$ cat src/rtl/kstep_pkg.sv
// Shared constants for the step/dir move queue.
// Moves are packed as {dir, add, count, interval}, interval in the LSBs.
package kstep_pkg;

  localparam int DEF_INTERVAL_W = 16;
  localparam int DEF_COUNT_W    = 16;
  localparam int DEF_ADD_W      = 16;
  localparam int DEF_FIFO_DEPTH = 4;
  localparam int DEF_PULSE_W    = 8;
  localparam int DEF_POS_W      = 32;

  localparam int MIN_INTERVAL = 2;

  localparam int IV_OFF  = 0;
  localparam int CNT_OFF = IV_OFF + DEF_INTERVAL_W;
  localparam int ADD_OFF = CNT_OFF + DEF_COUNT_W;
  localparam int DIR_OFF = ADD_OFF + DEF_ADD_W;
  localparam int MOVE_W  = DIR_OFF + 1;

  function automatic int move_width(input int iw, input int cw, input int aw);
    return iw + cw + aw + 1;
  endfunction

endpackage

$ cat src/rtl/kstep_move_fifo.sv
// Synchronous move queue with occupancy level.
// Pointers carry an extra wrap bit so full and empty are distinct.
module kstep_move_fifo
  import kstep_pkg::*;
#(
  parameter int W     = MOVE_W,
  parameter int DEPTH = DEF_FIFO_DEPTH
) (
  input  logic                   clk,
  input  logic                   rst,
  input  logic                   push_i,
  input  logic [W-1:0]           wdata_i,
  input  logic                   pop_i,
  output logic [W-1:0]           rdata_o,
  output logic                   empty_o,
  output logic                   full_o,
  output logic [$clog2(DEPTH):0] level_o
);

  localparam int AW = $clog2(DEPTH);

  logic [W-1:0] mem_q [DEPTH];
  logic [AW:0]  wptr_q, wptr_d;
  logic [AW:0]  rptr_q, rptr_d;
  logic         do_push, do_pop;

  assign level_o = wptr_q - rptr_q;
  assign empty_o = (wptr_q == rptr_q);
  assign full_o  = (level_o == (AW+1)'(DEPTH));
  assign rdata_o = mem_q[rptr_q[AW-1:0]];

  assign do_push = push_i && !full_o;
  assign do_pop  = pop_i && !empty_o;

  always_comb begin
    wptr_d = wptr_q;
    rptr_d = rptr_q;
    if (do_push) wptr_d = wptr_q + (AW+1)'(1);
    if (do_pop)  rptr_d = rptr_q + (AW+1)'(1);
  end

  always_ff @(posedge clk) begin
    if (rst) begin
      wptr_q <= '0;
      rptr_q <= '0;
    end else begin
      wptr_q <= wptr_d;
      rptr_q <= rptr_d;
    end
  end

  always_ff @(posedge clk) begin
    if (do_push) mem_q[wptr_q[AW-1:0]] <= wdata_i;
  end

endmodule

$ cat src/rtl/kstep_step_queue.sv
// Step/dir pulse generator driven by a queue of timed moves.
// Moves chain back-to-back; position tracks every emitted step.
module kstep_step_queue
  import kstep_pkg::*;
#(
  parameter int INTERVAL_W = DEF_INTERVAL_W,
  parameter int COUNT_W    = DEF_COUNT_W,
  parameter int ADD_W      = DEF_ADD_W,
  parameter int FIFO_DEPTH = DEF_FIFO_DEPTH,
  parameter int PULSE_W    = DEF_PULSE_W,
  parameter int POS_W      = DEF_POS_W
) (
  input  logic                        clk,
  input  logic                        rst,
  input  logic                        en,
  input  logic                        cmd_valid,
  output logic                        cmd_ready,
  input  logic [INTERVAL_W-1:0]       cmd_interval,
  input  logic [COUNT_W-1:0]          cmd_count,
  input  logic [ADD_W-1:0]            cmd_add,
  input  logic                        cmd_dir,
  input  logic [PULSE_W-1:0]          pulse_ticks,
  input  logic                        dir_invert,
  output logic                        step,
  output logic                        dir,
  output logic                        busy,
  output logic [$clog2(FIFO_DEPTH):0] fifo_level,
  output logic [POS_W-1:0]            position
);

  localparam int MW     = move_width(INTERVAL_W, COUNT_W, ADD_W);
  localparam int CNT_LO = INTERVAL_W;
  localparam int ADD_LO = INTERVAL_W + COUNT_W;
  localparam int CW     = (INTERVAL_W > PULSE_W) ? INTERVAL_W : PULSE_W;

  logic [MW-1:0] push_data, head;
  logic          push, pop, empty, full;

  assign push_data = {cmd_dir, cmd_add, cmd_count, cmd_interval};
  assign cmd_ready = !full;
  assign push      = cmd_valid && cmd_ready;

  kstep_move_fifo #(
    .W     (MW),
    .DEPTH (FIFO_DEPTH)
  ) u_fifo (
    .clk     (clk),
    .rst     (rst),
    .push_i  (push),
    .wdata_i (push_data),
    .pop_i   (pop),
    .rdata_o (head),
    .empty_o (empty),
    .full_o  (full),
    .level_o (fifo_level)
  );

  logic [INTERVAL_W-1:0] h_iv;
  logic [COUNT_W-1:0]    h_cnt;
  logic [ADD_W-1:0]      h_add;
  logic                  h_dir, head_ok;

  assign h_iv    = head[INTERVAL_W-1:0];
  assign h_cnt   = head[CNT_LO +: COUNT_W];
  assign h_add   = head[ADD_LO +: ADD_W];
  assign h_dir   = head[MW-1];
  assign head_ok = !empty && (h_cnt != '0);

  logic                  active_q, active_d;
  logic [COUNT_W-1:0]    remaining_q, remaining_d;
  logic [INTERVAL_W-1:0] cur_iv_q, cur_iv_d;
  logic [ADD_W-1:0]      add_q, add_d;
  logic [INTERVAL_W-1:0] timer_q, timer_d;
  logic                  dir_reg_q, dir_reg_d;
  logic                  step_q, step_d;
  logic [PULSE_W-1:0]    pulse_q, pulse_d;
  logic [POS_W-1:0]      pos_q, pos_d;
  logic                  dir_q, dir_d;

  logic [INTERVAL_W-1:0] iv_next, reload;
  logic [PULSE_W-1:0]    pt1;

  assign pt1     = (pulse_ticks == '0) ? PULSE_W'(1) : pulse_ticks;
  assign iv_next = cur_iv_q + INTERVAL_W'($signed(add_q));

  function automatic logic [INTERVAL_W-1:0] clamp_iv(
    input logic [INTERVAL_W-1:0] v
  );
    return (v < INTERVAL_W'(MIN_INTERVAL)) ? INTERVAL_W'(MIN_INTERVAL) : v;
  endfunction

  // High time is capped so at least one low clock precedes the next step.
  function automatic logic [PULSE_W-1:0] pulse_len(
    input logic [INTERVAL_W-1:0] rl
  );
    logic [CW-1:0] lim;
    lim = CW'(rl) - CW'(1);
    return (CW'(pt1) <= lim) ? pt1 : PULSE_W'(lim);
  endfunction

  always_comb begin
    active_d    = active_q;
    remaining_d = remaining_q;
    cur_iv_d    = cur_iv_q;
    add_d       = add_q;
    timer_d     = timer_q;
    dir_reg_d   = dir_reg_q;
    step_d      = step_q;
    pulse_d     = pulse_q;
    pos_d       = pos_q;
    pop         = 1'b0;
    reload      = clamp_iv(iv_next);
    if (en) begin
      if (step_q) begin
        if (pulse_q <= PULSE_W'(1)) step_d  = 1'b0;
        else                        pulse_d = pulse_q - PULSE_W'(1);
      end
      if (active_q) begin
        if (timer_q == INTERVAL_W'(1)) begin
          step_d      = 1'b1;
          pos_d       = dir_reg_q ? pos_q + POS_W'(1) : pos_q - POS_W'(1);
          remaining_d = remaining_q - COUNT_W'(1);
          cur_iv_d    = iv_next;
          timer_d     = reload;
          if (remaining_q == COUNT_W'(1)) begin
            active_d = 1'b0;
            if (!empty) begin
              pop = 1'b1;
              if (head_ok) begin
                active_d    = 1'b1;
                remaining_d = h_cnt;
                cur_iv_d    = h_iv;
                add_d       = h_add;
                timer_d     = clamp_iv(h_iv);
                dir_reg_d   = h_dir;
                reload      = clamp_iv(h_iv);
              end
            end
          end
          pulse_d = pulse_len(reload);
        end else begin
          timer_d = timer_q - INTERVAL_W'(1);
        end
      end else if (!step_q && !empty) begin
        pop = 1'b1;
        if (head_ok) begin
          active_d    = 1'b1;
          remaining_d = h_cnt;
          cur_iv_d    = h_iv;
          add_d       = h_add;
          timer_d     = clamp_iv(h_iv);
          dir_reg_d   = h_dir;
        end
      end
    end
    dir_d = step_d ? dir_q : (dir_reg_q ^ dir_invert);
  end

  always_ff @(posedge clk) begin
    if (rst) begin
      active_q    <= 1'b0;
      remaining_q <= '0;
      cur_iv_q    <= '0;
      add_q       <= '0;
      timer_q     <= '0;
      dir_reg_q   <= 1'b0;
      step_q      <= 1'b0;
      pulse_q     <= '0;
      pos_q       <= '0;
      dir_q       <= 1'b0;
    end else begin
      active_q    <= active_d;
      remaining_q <= remaining_d;
      cur_iv_q    <= cur_iv_d;
      add_q       <= add_d;
      timer_q     <= timer_d;
      dir_reg_q   <= dir_reg_d;
      step_q      <= step_d;
      pulse_q     <= pulse_d;
      pos_q       <= pos_d;
      dir_q       <= dir_d;
    end
  end

  assign step     = step_q;
  assign dir      = dir_q;
  assign busy     = active_q || !empty || step_q;
  assign position = pos_q;

endmodule

$ cat config.mk
export PLATFORM = ihp-sg13g2
export DESIGN_NAME = kstep_step_queue
export DESIGN_NICKNAME = d
export VERILOG_FILES = /design/src/rtl/kstep_pkg.sv /design/src/rtl/kstep_move_fifo.sv /design/src/rtl/kstep_step_queue.sv
export SDC_FILE = /design/constraint.sdc
export NUM_CORES = 1
export LEC_CHECK = 0
export ABC_AREA = 1
export BUFFER_PORTS_ARGS = -buffer_cell sg13g2_buf_2
export CAP_MARGIN = 20
export CORE_ASPECT_RATIO = 0.7
export CORE_MARGIN = 35
export CORE_UTILIZATION = 40
export DETAILED_ROUTE_END_ITERATION = 7
export MAX_ROUTING_LAYER = Metal4
export PLACE_DENSITY = 0.71
export SETUP_SLACK_MARGIN = 0.4
export SLEW_MARGIN = 0
export SYNTH_ARGS = -nofsm -noshare
export SYNTH_HDL_FRONTEND = slang
export SYNTH_SLANG_ARGS = --single-unit
$ cat constraint.sdc
create_clock -name clk -period 2.7 [get_ports clk]
set_input_delay 0.27 -clock clk [delete_from_list [all_inputs] [get_ports clk]]
set_output_delay 0.27 -clock clk [all_outputs]
set_load 0.005 [all_outputs]
# Word-level counts from Yosys, hierarchy flattened
# Memories as Yosys holds them, arrays and structs flattened. A register that Yosys moved wholly into a read port is not among the register bits.
# Cells that the tools add are included.
[totals]
register_bits = 114
ramBits = 196
in_bits = 62
out_inout_bits = 39
word_cells = 119
mem_count = 1
[classes]
n_addsub = 10
magnitude_cmp = 4
n_eq_ne = 7
muxes = 66
bitwise = 1
n_reduce_logical = 18
[mem_list]
columns = ["memory", "depth", "width", "rd", "rd_ports_with_merged_regs", "wr", "line_no", "source"]
rows = [
  ["u_fifo.mem_q", 4, 49, 1, 1, 1, "kstep_move_fifo.sv:22", "logic [W-1:0] mem_q [DEPTH];"],
]
[op_table]
columns = ["operator", "n"]
rows = [
  ["$mux 16", 32],
  ["$mux 8", 6],
  ["$sub 16x1->16 const B", 3],
  ["$add 32x1->32 const B", 1],
  ["$eq 16x1->1 const B", 2],
  ["$lt 16x2->1 const B", 2],
  ["$mux 32", 1],
  ["$sub 32x1->32 const B", 1],
  ["$mux 1", 25],
  ["$add 16x16->16", 1],
  ["$le 8x16->1", 1],
  ["$reduce_bool 16->1", 1],
  ["$le 8x1->1 const B", 1],
  ["$logic_not 8->1", 1],
  ["$sub 8x1->8 const B", 1],
  ["$add 3x1->3 const B", 2],
  ["$reduce_and 3->1", 2],
  ["$logic_and 1x1->1", 5],
  ["$reduce_and 5->1", 1],
  ["$mux 2", 2],
  ["$ne 2x1->1 const B", 2],
  ["$reduce_and 4->1", 1],
  ["$reduce_bool 2->1", 2],
  ["$eq 3x3->1", 1],
  ["6 further kinds", 9],
]

# Depth between registers and ports, before layout
# Gate-level depths: netlist of run 1.
[depth]
depth_word = 14
mapped_depth = 41
ltp_nobuf = 39

# By module
# A second synthesis of run 1 with hierarchy kept.
[hier_totals]
hier_cells = 2397
area_unflattened_um2 = 33696.7
[modules_own_cells]
columns = ["module", "n_inst", "cells_per_inst", "area_each_um2", "seq_area_each_um2"]
rows = [
  ["kstep_move_fifo", 1, 1210, 18795.3, 9993.7],
  ["kstep_step_queue", 1, 1187, 14901.4, 5290.8],
]

# Worst setup path after synthesis of run 1
# OpenSTA, ideal clock, no wires.
[synth_timing]
path_kind = "reg2reg"
from = "reg add_q[0]"
to = "reg pulse_q[0]"
setup_time_ps = 130
arrival_ps = 2655
t_required_ps = 2570
path_slack_ps = -85
stages_incl_launch_ff = 37
n_path_buf = 4
period_less_slack_ps = 2785
cell_sequence = "dfrbpq_1 > nand2_2 > o21ai_1 > nand2_2 > nand2_2 > nand2_2 > nand3_1 > nand3_1 > nand2_2 > nand2_1 > xnor2_1 > nor2_2 > nor2b_2 > nand2_2 > nor2_2 > nand2_2 > nor2_2 > nand2_2 > nor2_2 > nand2_2 > a21oi_2 > nand3_1 > buf_4 > nor2_2 > nand3_1 > buf_4 > o21ai_1 > and2_1 > inv_2 > a21oi_2 > buf_8 > nand2_2 > buf_8 > nand2_2 > nand3_1 > nand2_2 > a21oi_2"
[synth_via]
elab_chain_len = 14
[synth_rtl]
columns = ["item", "line_no", "source"]
rows = [
  ["from (decl)", "kstep_step_queue.sv:72", "logic [ADD_W-1:0] add_q, add_d;"],
  ["from (signal assigned)", "kstep_step_queue.sv:164", "add_q <= '0;"],
  ["from (signal assigned)", "kstep_step_queue.sv:175", "add_q <= add_d;"],
  ["$add 16x16->16 *", "kstep_step_queue.sv:84", "assign iv_next = cur_iv_q + INTERVAL_W'($signed(add_q));"],
  ["$lt 16x2->1", "kstep_step_queue.sv:89", "return (v < INTERVAL_W'(MIN_INTERVAL)) ? INTERVAL_W'(MIN_INTERVAL) : v;"],
  ["$mux 16 *", "kstep_step_queue.sv:89", ""],
  ["$mux 16", "kstep_step_queue.sv:129", "if (head_ok) begin"],
  ["$mux 16", "kstep_step_queue.sv:127", "if (!empty) begin"],
  ["$mux 16 *", "kstep_step_queue.sv:125", "if (remaining_q == COUNT_W'(1)) begin"],
  ["$mux 16 *", "kstep_step_queue.sv:119", "if (timer_q == INTERVAL_W'(1)) begin"],
  ["$mux 16 *", "kstep_step_queue.sv:118", "if (active_q) begin"],
  ["$mux 16 *", "kstep_step_queue.sv:113", "if (en) begin"],
  ["$sub 16x1->16 *", "kstep_step_queue.sv:97", "lim = CW'(rl) - CW'(1);"],
  ["$le 8x16->1", "kstep_step_queue.sv:98", "return (CW'(pt1) <= lim) ? pt1 : PULSE_W'(lim);"],
  ["$mux 8 *", "kstep_step_queue.sv:98", ""],
  ["$mux 8 *", "kstep_step_queue.sv:119", ""],
  ["$mux 8 *", "kstep_step_queue.sv:118", ""],
  ["to (signal assigned)", "kstep_step_queue.sv:179", "pulse_q <= pulse_d;"],
  ["to (decl)", "kstep_step_queue.sv:76", "logic [PULSE_W-1:0] pulse_q, pulse_d;"],
]
# Mark *: on every way between the ends. The rest lies on a longest branch, timed or not. The select of a mux whose other input is x is not followed.
# A chain may end at the register's enable or synchronous reset.

# Worst setup path in the final report of run 1
[layout_timing]
from = "reg add_q[1]"
to = "reg pulse_q[4]"
# Same word-level chain as after synthesis.

==> impl_results.md, run 1 <==
* Status: complete, but fails checks
* Failing checks: negative setup slack
* Clk sinks at approximately 310
* Commonest non-fill, non-tap cell in the layout: buf_1
* Unrepaired setup endpoints after global routing: true
* Grt total ovfl at 0
* CP max stage delay at 0.19 ns
* Filler cells at around 4500
* N_taps at 0
* Vias in the first global route at about 18000
* WHS at 0.206 ns
* Hold Vio Cnt, Final at 0
* Max VDD drop at 11.1 mV
* PnR worst setup slack at -0.491 ns
* FMAX at ~0.31 GHz
* Number of synthesized register bits at roughly 310
* Startpoint Class: flip-flop
* Max Cap Viol at 0
* Hold Path Class: input pin to flip-flop
* Worst slew margin at about three quarters
* Simple-gate share of the synthesized area at about a fifth
* Final #Nets at around 3100
* Placed wire-length estimate at slightly below 60000 um
* Vias/cell at ~5.7
* Most frequent cells in the layout: buf_1, nand2_1, o21ai_1, tiehi, dfrbpq_1
* H-tree lvl count at 3
* ANT nets after route at 0
* Die Ht at 308 um
* Max FO, Critical Path at 4
* Worst-Skew Late Latency at between 0.2 and 0.3 ns
* Drt pass-1 iters at 5
* # setup viols final at 22
* Metal3 wire len at ~35000 um
* Dpl ws at -0.282 ns
* Crit path DAT at 3.34 ns
* Max-fanout violation count at 0
* Largest net degree at the start of global routing at 9
* Max Slew Vio Count at 0
* Crit path time final at roughly 3.2 ns
* Metal4 WL at between 3000 and 4000 um
* Final std cells w/o fill at approximately 3100
* Kind of critical path: flip-flop to flip-flop
* Most frequent CP cell: nand2_2
* R2r endpoint: pulse_q[4]
* Cts bufs inserted at 48
* Finished Core Util at between 50% and 60%
* Leak pwr at between 2000 and 3000 nW
* DRT Wirelength at between 70000 and 80000 um
* Reg2Reg Depth at 39
* Initial antenna violation count at 0
* Initial DRC count at 1056
* Fraction of layout cells with a size suffix above 1 at 13.2%
* Port Buffers at 100
* Starting Density at 40.7%
* Vias at about 17000
* Compound-Gate Fraction of Synth Area at 19.7%
* DP Cell Count at approximately 2800
* First-pass GRT wire length at approximately 120000 um
* Hold Path Depth at 3
* Post-synthesis xor/xnor area fraction at 4.31%
* WL Metal2 at between 30000 and 40000 um
* Die area at about 130000 um2
* Hold Path End: u_fifo.wptr_q[0]
* Row count at 62
* Area Growth Syn to Fin at 26.6%
* Largest family of logic cells by synthesized area: compound AO/OA/AOI/OAI gates
* CP required at 2.85 ns
* Residual DRC count at 0
* Yosys warnings at 1
* Mux cell area share after synthesis at 1.01%
* Num ports at just over 100
* Core Box Area at just under 80000 um2
* Die width at 410 um
* Cell Area, Synth at ~32000 um2
* CTS max path bufs at 3
* Mean Syn Cell Area at 14.3 um2
* CTS tree: done
* Reg2reg start: add_q[1]
* Final Cycle Share at 118%
* WL/cell at around 25 um
* CP Capture Type: flip-flop
* Slowest CP cell: dfrbpq_2
* CTS root buf: buf_16
* Post-synthesis cell type count at 36
* Mapped Cells at roughly 2300
* Synth Flop Type: dfrbpq_1
* Clock skew at ~0.010 ns
* Final Power at about 15 mW
* GRT Util Overall at about a tenth
* Hold_sp: cmd_valid
* Post-synthesis sequential area ratio at 47.3%
* Diode count at 0
* Setup slack, reg-to-reg at -0.49 ns
* Register clock-pin slew on the reported worst setup and hold paths at roughly 0.030 ns
* PwrDens at 373 nW/um2
* Slew @ Worst Pin at 0.583 ns
* RePlAce Congestion at between 0.6 and 0.7
[critical path, delay by kind of cell (launching register included)]
kind,cells,cell delay (ns)
AND/OR/NAND/NOR,32,2.16
buffers and inverters,4,0.41
XOR/XNOR,1,0.14
flip-flops,1,0.19
AO/OA/AOI/OAI,2,0.19
[routing by layer]
layer / vias to the layer above / share of wire (%) / track usage, %
Metal1: 8975 / - / -
Metal4: 0 / 4.7 / 0.166
Metal3: 599 / 46 / 13.0
Metal2: 7857 / 50 / 17.8
Metal5: - / 0 / -
[cells in the mapped netlist (18+ instances only)]
cell type  count  area share [%]
o21ai_1      355              10
nand2b_1      29            0.81
nand2_2       45             1.5
xnor2_1       70             3.1
a21oi_1      215             6.0
mux2_1        18             1.0
nand3_1       48             1.3
xor2_1        26             1.2
a221oi_1      31             1.4
nand2_1      409             9.2
nor3_1        24            0.67
nor2b_1       26            0.73
inv_1        203             3.4
nor2_1       167             3.7
dfrbpq_1     312              47
buf_1        155             3.5
a21o_1        43             1.7
[how the worst max path moves through the flow]
stage,to,slack [ns],startpoint
final,pulse_q[4],-0.49,add_q[1]
after detailed placement,pulse_q[4],-0.28,cur_iv_q[1]
after floorplan,pulse_q[0],-0.07,cur_iv_q[0]
after CTS,pulse_q[5],-0.28,cur_iv_q[0]
after global placement,pulse_q[0],-0.14,flip-flop
after global routing,pulse_q[4],-0.75,cur_iv_q[2]
[cell type report]
class | count | area [um2] | area share, %
Multi-Input combinational cell | 1569 | 14800 | 36.1
Tie cell | 312 | 2260 | 5.53
Clock buffer | 49 | 2220 | 5.43
Timing Repair Buffer | 627 | 5240 | 12.8
Inverter | 206 | 1150 | 2.80
Sequential cell | 312 | 15300 | 37.4
[flip-flops by register name, indices dropped and copies added (netlist names), named ones only]
register	flops
remaining_q	16
u_fifo.rptr_q	3
cur_iv_q	16
dir	1
active_q	1
timer_q	16
u_fifo.mem_q	196
dir_reg_q	1
position	32
step	1
u_fifo.wptr_q	3
add_q	16
pulse_q	8
[stage by stage]
stage | area [um2] | TNS [ns]
global placement | 36900 | -0.941
global route | 40900 | -11.25
detailed placement | 36900 | -2.20
finish | 40900 | -6.08
floorplan | 34700 | -0.479
CTS | 40100 | -2.05
[power breakdown]
group          internal, mW  switching (mW)
Sequential             7.44           0.355
Combinational          1.40            2.00
Clock                  2.64            1.42
[logic make-up after synthesis]
logic type,Yosys count
simple gates,795
compound gates,660
buf+inv,386
flops,312
xor+xnor,96
mux,18
other cells,1
[what timing repair did]
| item | 4_1_cts | 5_1_grt |
|---|---|---|
| gates resized for setup | 33 | 102 |
| cloned | 0 | 0 |
| setup buffers | 122 | 64 |
| hold buffers | 0 | 0 |
| endpoints found under the setup margin | 43 | 78 |
| hold endpoints to repair | 0 | 0 |
| pin swaps | 36 | 42 |
Power figures use the tool's default switching activity.
==> inputs of run 2 (changes only) <==
--- a/config.mk
+++ b/config.mk
@@ -14,6 +14,7 @@
 export DETAILED_ROUTE_END_ITERATION = 7
 export MAX_ROUTING_LAYER = Metal4
 export PLACE_DENSITY = 0.71
+export RECOVER_POWER = 50
 export SETUP_SLACK_MARGIN = 0.4
 export SLEW_MARGIN = 0
 export SYNTH_ARGS = -nofsm -noshare
==> impl_results.md, run 2 (synthesis gave the netlist of run 1 again) <==
* Most frequent CP cell: nand2_2
* Register clock-pin slew on the reported worst setup and hold paths at roughly 0.030 ns
* Max VDD drop at about 11 mV
* PnR worst setup slack at -0.490 ns
* Max Slew Vio Count at 0
* WHS at about 0.21 ns
* CTS max path bufs at 3
* Max reg flops at approximately 200
* Num ports at 101
* WL Metal2 at ~38000 um
* Max-fanout violation count at 0
* Hold Path Depth at 3
* Slew @ Worst Pin at 0.582 ns
* Final #Nets at about 3100
* Hold Path Class: input pin to flip-flop
* Diode count at 0
* Area Growth Syn to Fin at 26.3%
* Die area at roughly 130000 um2
* Vias at 17500
* Slowest CP cell: dfrbpq_2
* Filler cells at 4553
* Metal4 WL at approximately 3400 um
* Reg2Reg Depth at 39
* CTS root buf: buf_16
* Hold Vio Cnt, Final at 0
* Starting Density at between 40% and 50%
* Crit path time final at 3.19 ns
* Placed wire-length estimate at between 50000 and 60000 um
* Commonest non-fill, non-tap cell in the layout: buf_1
* Drt pass-1 iters at 5
* Most frequent cells in the layout: buf_1, nand2_1, o21ai_1, tiehi, dfrbpq_1
* RePlAce Congestion at 0.610
* Grt total ovfl at 0
* Residual DRC count at 0
* Cts bufs inserted at between 40 and 50
* Hold_sp: cmd_valid
* Final Cycle Share at 118%
* Max FO, Critical Path at 4
* Largest net degree at the start of global routing at 9
* CP max stage delay at ~0.19 ns
* Worst setup path start: add_q[1]
* Clk sinks at 312
* Startpoint Class: flip-flop
* DRT Wirelength at 76900 um
* GRT Util Overall at roughly a tenth
* Reg2reg start: add_q[1]
* Fraction of layout cells with a size suffix above 1 at 11.8%
* Metal3 wire len at ~35000 um
* Port Buffers at 100
* Kind of critical path: flip-flop to flip-flop
* Vias in the first global route at around 18000
* Initial DRC count at between 1000 and 1500
* CP required at around 2.9 ns
* Clock skew at ~0.009 ns
* Setup TNS at -5.85 ns
* CTS tree: done
* Row count at 62
* FMAX at about 0.31 GHz
* Worst-Skew Late Latency at ~0.28 ns
* Leak pwr at between 2000 and 3000 nW
* Cts hold-fix bufs at 0
* Die Ht at roughly 310 um
* Initial antenna violation count at 0
* CP Capture Type: flip-flop
* ANT nets after route at 0
* Die width at 410 um
* Vias/cell at roughly 5.7
* Core Box Area at 79500 um2
* H-tree lvl count at 3
* Unrepaired setup endpoints after global routing: true
* Max Cap Viol at 0
* PwrDens at approximately 370 nW/um2
* WL/cell at between 20 and 30 um
* First-pass GRT wire length at 116000 um
* Failing checks: negative setup slack
* Status: complete, but fails checks
* # setup viols final at 22
* N_taps at 0
* Worst slew margin at roughly three quarters
* Crit path DAT at around 3.3 ns
## run 2: changes by cell type in the layout (fill, tap and decap cells not counted)
| cell | change |
|---|---|
| buf_1 | +42 |
| buf_2 | -39 |
| buf_4 | -3 |
| nor2_1 | +1 |
| nor2_2 | -1 |
| or3_1 | +1 |
| or3_2 | -1 |
## run 2: layer usage
| layer | vias up | share of wire (%) | GRT usage [%] |
|---|---|---|---|
| Metal3 | 581 | 46 | 13.0 |
| Metal4 | 0 | 4.4 | 0.166 |
| Metal2 | 7906 | 50 | 17.8 |
| Metal1 | 8981 | - | - |
| Metal5 | - | 0 | - |
## run 2: metrics by stage
stage	power (mW)	util, %	cell area, um2	setup WS [ns]	instances
2_1_floorplan	9.82	-	34700	-0.0701	2579
4_1_cts	15.0	50.4	40100	-0.279	3011
3_3_place_gp	10.7	46.3	36900	-0.139	2840
6_report	15.3	51.4	40800	-0.490	3075
5_1_grt	15.9	51.4	40800	-0.753	3075
3_5_place_dp	10.8	46.3	36900	-0.282	2840
## run 2: what timing repair did
action | 4_1_cts | 5_1_grt
setup buffers | 122 | 64
setup endpoints to repair | 43 | 78
resized for setup | 33 | 102
pin swaps | 36 | 42
## run 2: final cells by class
type                       instances  area [um2]  area share (%)
clock buffer                      49        2220            5.44
multi-input combinational       1569       14800            36.2
tie                              312        2260            5.54
inverter                         206        1150            2.81
sequential                       312       15300            37.4
timing repair buffer             627        5150            12.6
## run 2: critical path: cells and delay by family (launching register included)
family,cells,cell delay [ns]
flops,1,0.19
compound gates,2,0.20
simple gates,32,2.13
buf+inv,4,0.40
xor+xnor,1,0.14
## run 2: path summary, 6_finish.rpt
| path | to | slack [ns] |
|---|---|---|
| worst max register to register | pulse_q[4] | -0.49 |
| worst min register to register | u_fifo.mem_q[0][42] | 0.29 |
| worst max-delay path | pulse_q[4] | -0.49 |
| worst min-delay path | u_fifo.wptr_q[0] | 0.21 |
## run 2: where the power goes
part | switching (mW) | internal [mW] | total (mW)
clock network | 1.43 | 2.64 | 4.07
logic | 2.00 | 1.40 | 3.40
registers | 0.355 | 7.44 | 7.79
==> inputs of run 3 (changes only) <==
==> constraint.sdc (replaced) <==
create_clock -name clk -period 2.7 [get_ports clk]
set_input_delay 0.135 -clock clk [delete_from_list [all_inputs] [get_ports clk]]
set_output_delay 0.135 -clock clk [all_outputs]
set_load 0.005 [all_outputs]
==> impl_results.md, run 3 (synthesis gave the netlist of run 1 again) <==
* Max FO, Critical Path at 4
* Max-fanout violation count at 0
* Metal3 wire len at between 30000 and 40000 um
* Worst-Skew Late Latency at around 0.27 ns
* # setup viols final at 17
* Final Cycle Share at 117%
* Finished Core Util at between 50% and 60%
* Startpoint Class: flip-flop
* RePlAce Congestion at 0.614
* CTS tree: done
* Grt total ovfl at 0
* Worst slew margin at approximately 83%
* Clk sinks at 312
* Status: complete, but fails checks
* Port Buffers at 100
* Cts hold-fix bufs at 0
* Slowest CP cell: dfrbpq_2
* Placed wire-length estimate at 57600 um
* CTS root buf: buf_16
* Crit path DAT at around 3.3 ns
* Register clock-pin slew on the reported worst setup and hold paths at 0.03 ns
* Failing checks: negative setup slack
* R2r endpoint: pulse_q[6]
* Die Ht at 308 um
* Core Box Area at roughly 80000 um2
* PwrDens at 376 nW/um2
* Reg2reg start: add_q[0]
* Initial DRC count at a little over 900
* Internal power at roughly 11 mW
* DRT Wirelength at 75200 um
* H-tree lvl count at 3
* Sw frac at 24.7%
* Most frequent cells in the layout: buf_1, nand2_1, o21ai_1, tiehi, dfrbpq_1
* Fraction of layout cells with a size suffix above 1 at 12.0%
* Sw power at around 3.8 mW
* Clock skew at a little over 0.007 ns
* Area Growth Syn to Fin at 24.9%
* Die area at 126000 um2
* Slew @ Worst Pin at 0.428 ns
* Max reg flops at slightly below 200
* Metal4 WL at between 3000 and 4000 um
* Reg2Reg Depth at 38
* Final #Nets at around 3100
* Largest net degree at the start of global routing at 9
* Initial antenna violation count at 0
* CTS max path bufs at 3
* Drt pass-1 iters at 5
* Most frequent CP cell: nand2_2
* Commonest non-fill, non-tap cell in the layout: buf_1
* Vias at 17200
* ANT nets after route at 0
* Clock network power share at 26.6%
* Crit path time final at between 3 and 4 ns
* Unrepaired setup endpoints after global routing: true
* Hold_sp: cmd_valid
* WL Metal2 at 37700 um
* Vias/cell at 5.70
* Setup slack, reg-to-reg at -0.46 ns
* Max VDD drop at 9.17 mV
* Hold Path Depth at 3
* Sequential power share at between 50% and 60%
* GRT Util Overall at around 10%
* CP Capture Type: flip-flop
* Hold Vio Cnt, Final at 0
* WL/cell at between 20 and 25 um
* Logic pwr share at about 22%
* Vias in the first global route at between 15000 and 20000
* Kind of critical path: flip-flop to flip-flop
* First-pass GRT wire length at between 100000 and 150000 um
* Max Cap Viol at 0
* Diode count at 0
* Row count at 62
* Hold Path Class: input pin to flip-flop
* PnR worst setup slack at -0.461 ns
* N_taps at 0
* Worst setup path start: add_q[0]
* CP max stage delay at between 0.15 and 0.2 ns
* Leak pwr at 2670 nW
* Hold Path End: u_fifo.wptr_q[0]
* CP required at about 2.9 ns
* Starting Density at between 40 and 50%
* Die width at just over 400 um
* Dpl ws at -0.309 ns
* FMAX at around 0.32 GHz
* Num ports at roughly 100
* Cts bufs inserted at 48
* Residual DRC count at 0
* Max Slew Vio Count at 0
==> run 3: cell types whose count changed in the layout (fill, tap and decap cells not counted), sizes merged <==
cell	change
buf	-57
==> run 3: final cells by class <==
class                           count  area (um2)
Tie cell                          312        2260
Timing Repair Buffer              570        4660
Sequential cell                   312       15300
Clock buffer                       49        2220
Multi-Input combinational cell   1569       14800
Inverter                          206        1160
Fill cell                        4602       39100
==> run 3: timing repair <==
action,CTS,global route
setup endpoints to repair,65,76
resized for setup,34,108
setup buffers,111,16
pin swaps,31,26
==> run 3: stage by stage <==
step | setup TNS, ns | hold WS (ns) | area, um2 | std cells | power (mW)
floorplan | -0.479 | 0.265 | 34700 | 2579 | 9.82
global placement | -1.66 | 0.277 | 36800 | 2842 | 10.7
detailed placement | -2.41 | 0.281 | 36800 | 2842 | 10.8
CTS | -1.92 | 0.0288 | 40000 | 3002 | 15.0
global route | -8.31 | 0.0305 | 40400 | 3018 | 15.8
finish | -4.72 | 0.0786 | 40400 | 3018 | 15.2
==> run 3: worst max-delay path: cells and delay by family, from the launching register on <==
kind | cells | cell delay (ns)
XOR/XNOR | 1 | 0.13
AND/OR/NAND/NOR | 31 | 2.11
AO/OA/AOI/OAI | 3 | 0.30
buffers and inverters | 3 | 0.28
flip-flops | 1 | 0.19
==> run 3: layer usage <==
metal   GRT usage (%)  up-vias  share of wire [%]
Metal1              -     8862                  -
Metal2           17.3     7778                 50
Metal3           12.9      558                 46
Metal4          0.315        0                4.1
Metal5              -        -                  0
==> run 3: worst max-delay path by stage <==
stage,to,cells past startpoint
3_5_place_dp,pulse_q[6],25
4_1_cts,pulse_q[6],35
5_1_grt,pulse_q[6],37
6_report,pulse_q[6],38
3_3_place_gp,pulse_q[5],28
2_1_floorplan,pulse_q[0],36
==> run 3: power by group through the flow <==
stage	sequential, mW	combinational (mW)	clock (mW)
4_1_cts	7.80	3.13	4.08
5_1_grt	7.86	3.71	4.25
3_5_place_dp	7.84	3.01	0
6_report	7.80	3.36	4.04
3_3_place_gp	7.81	2.91	0
2_1_floorplan	7.68	2.13	0
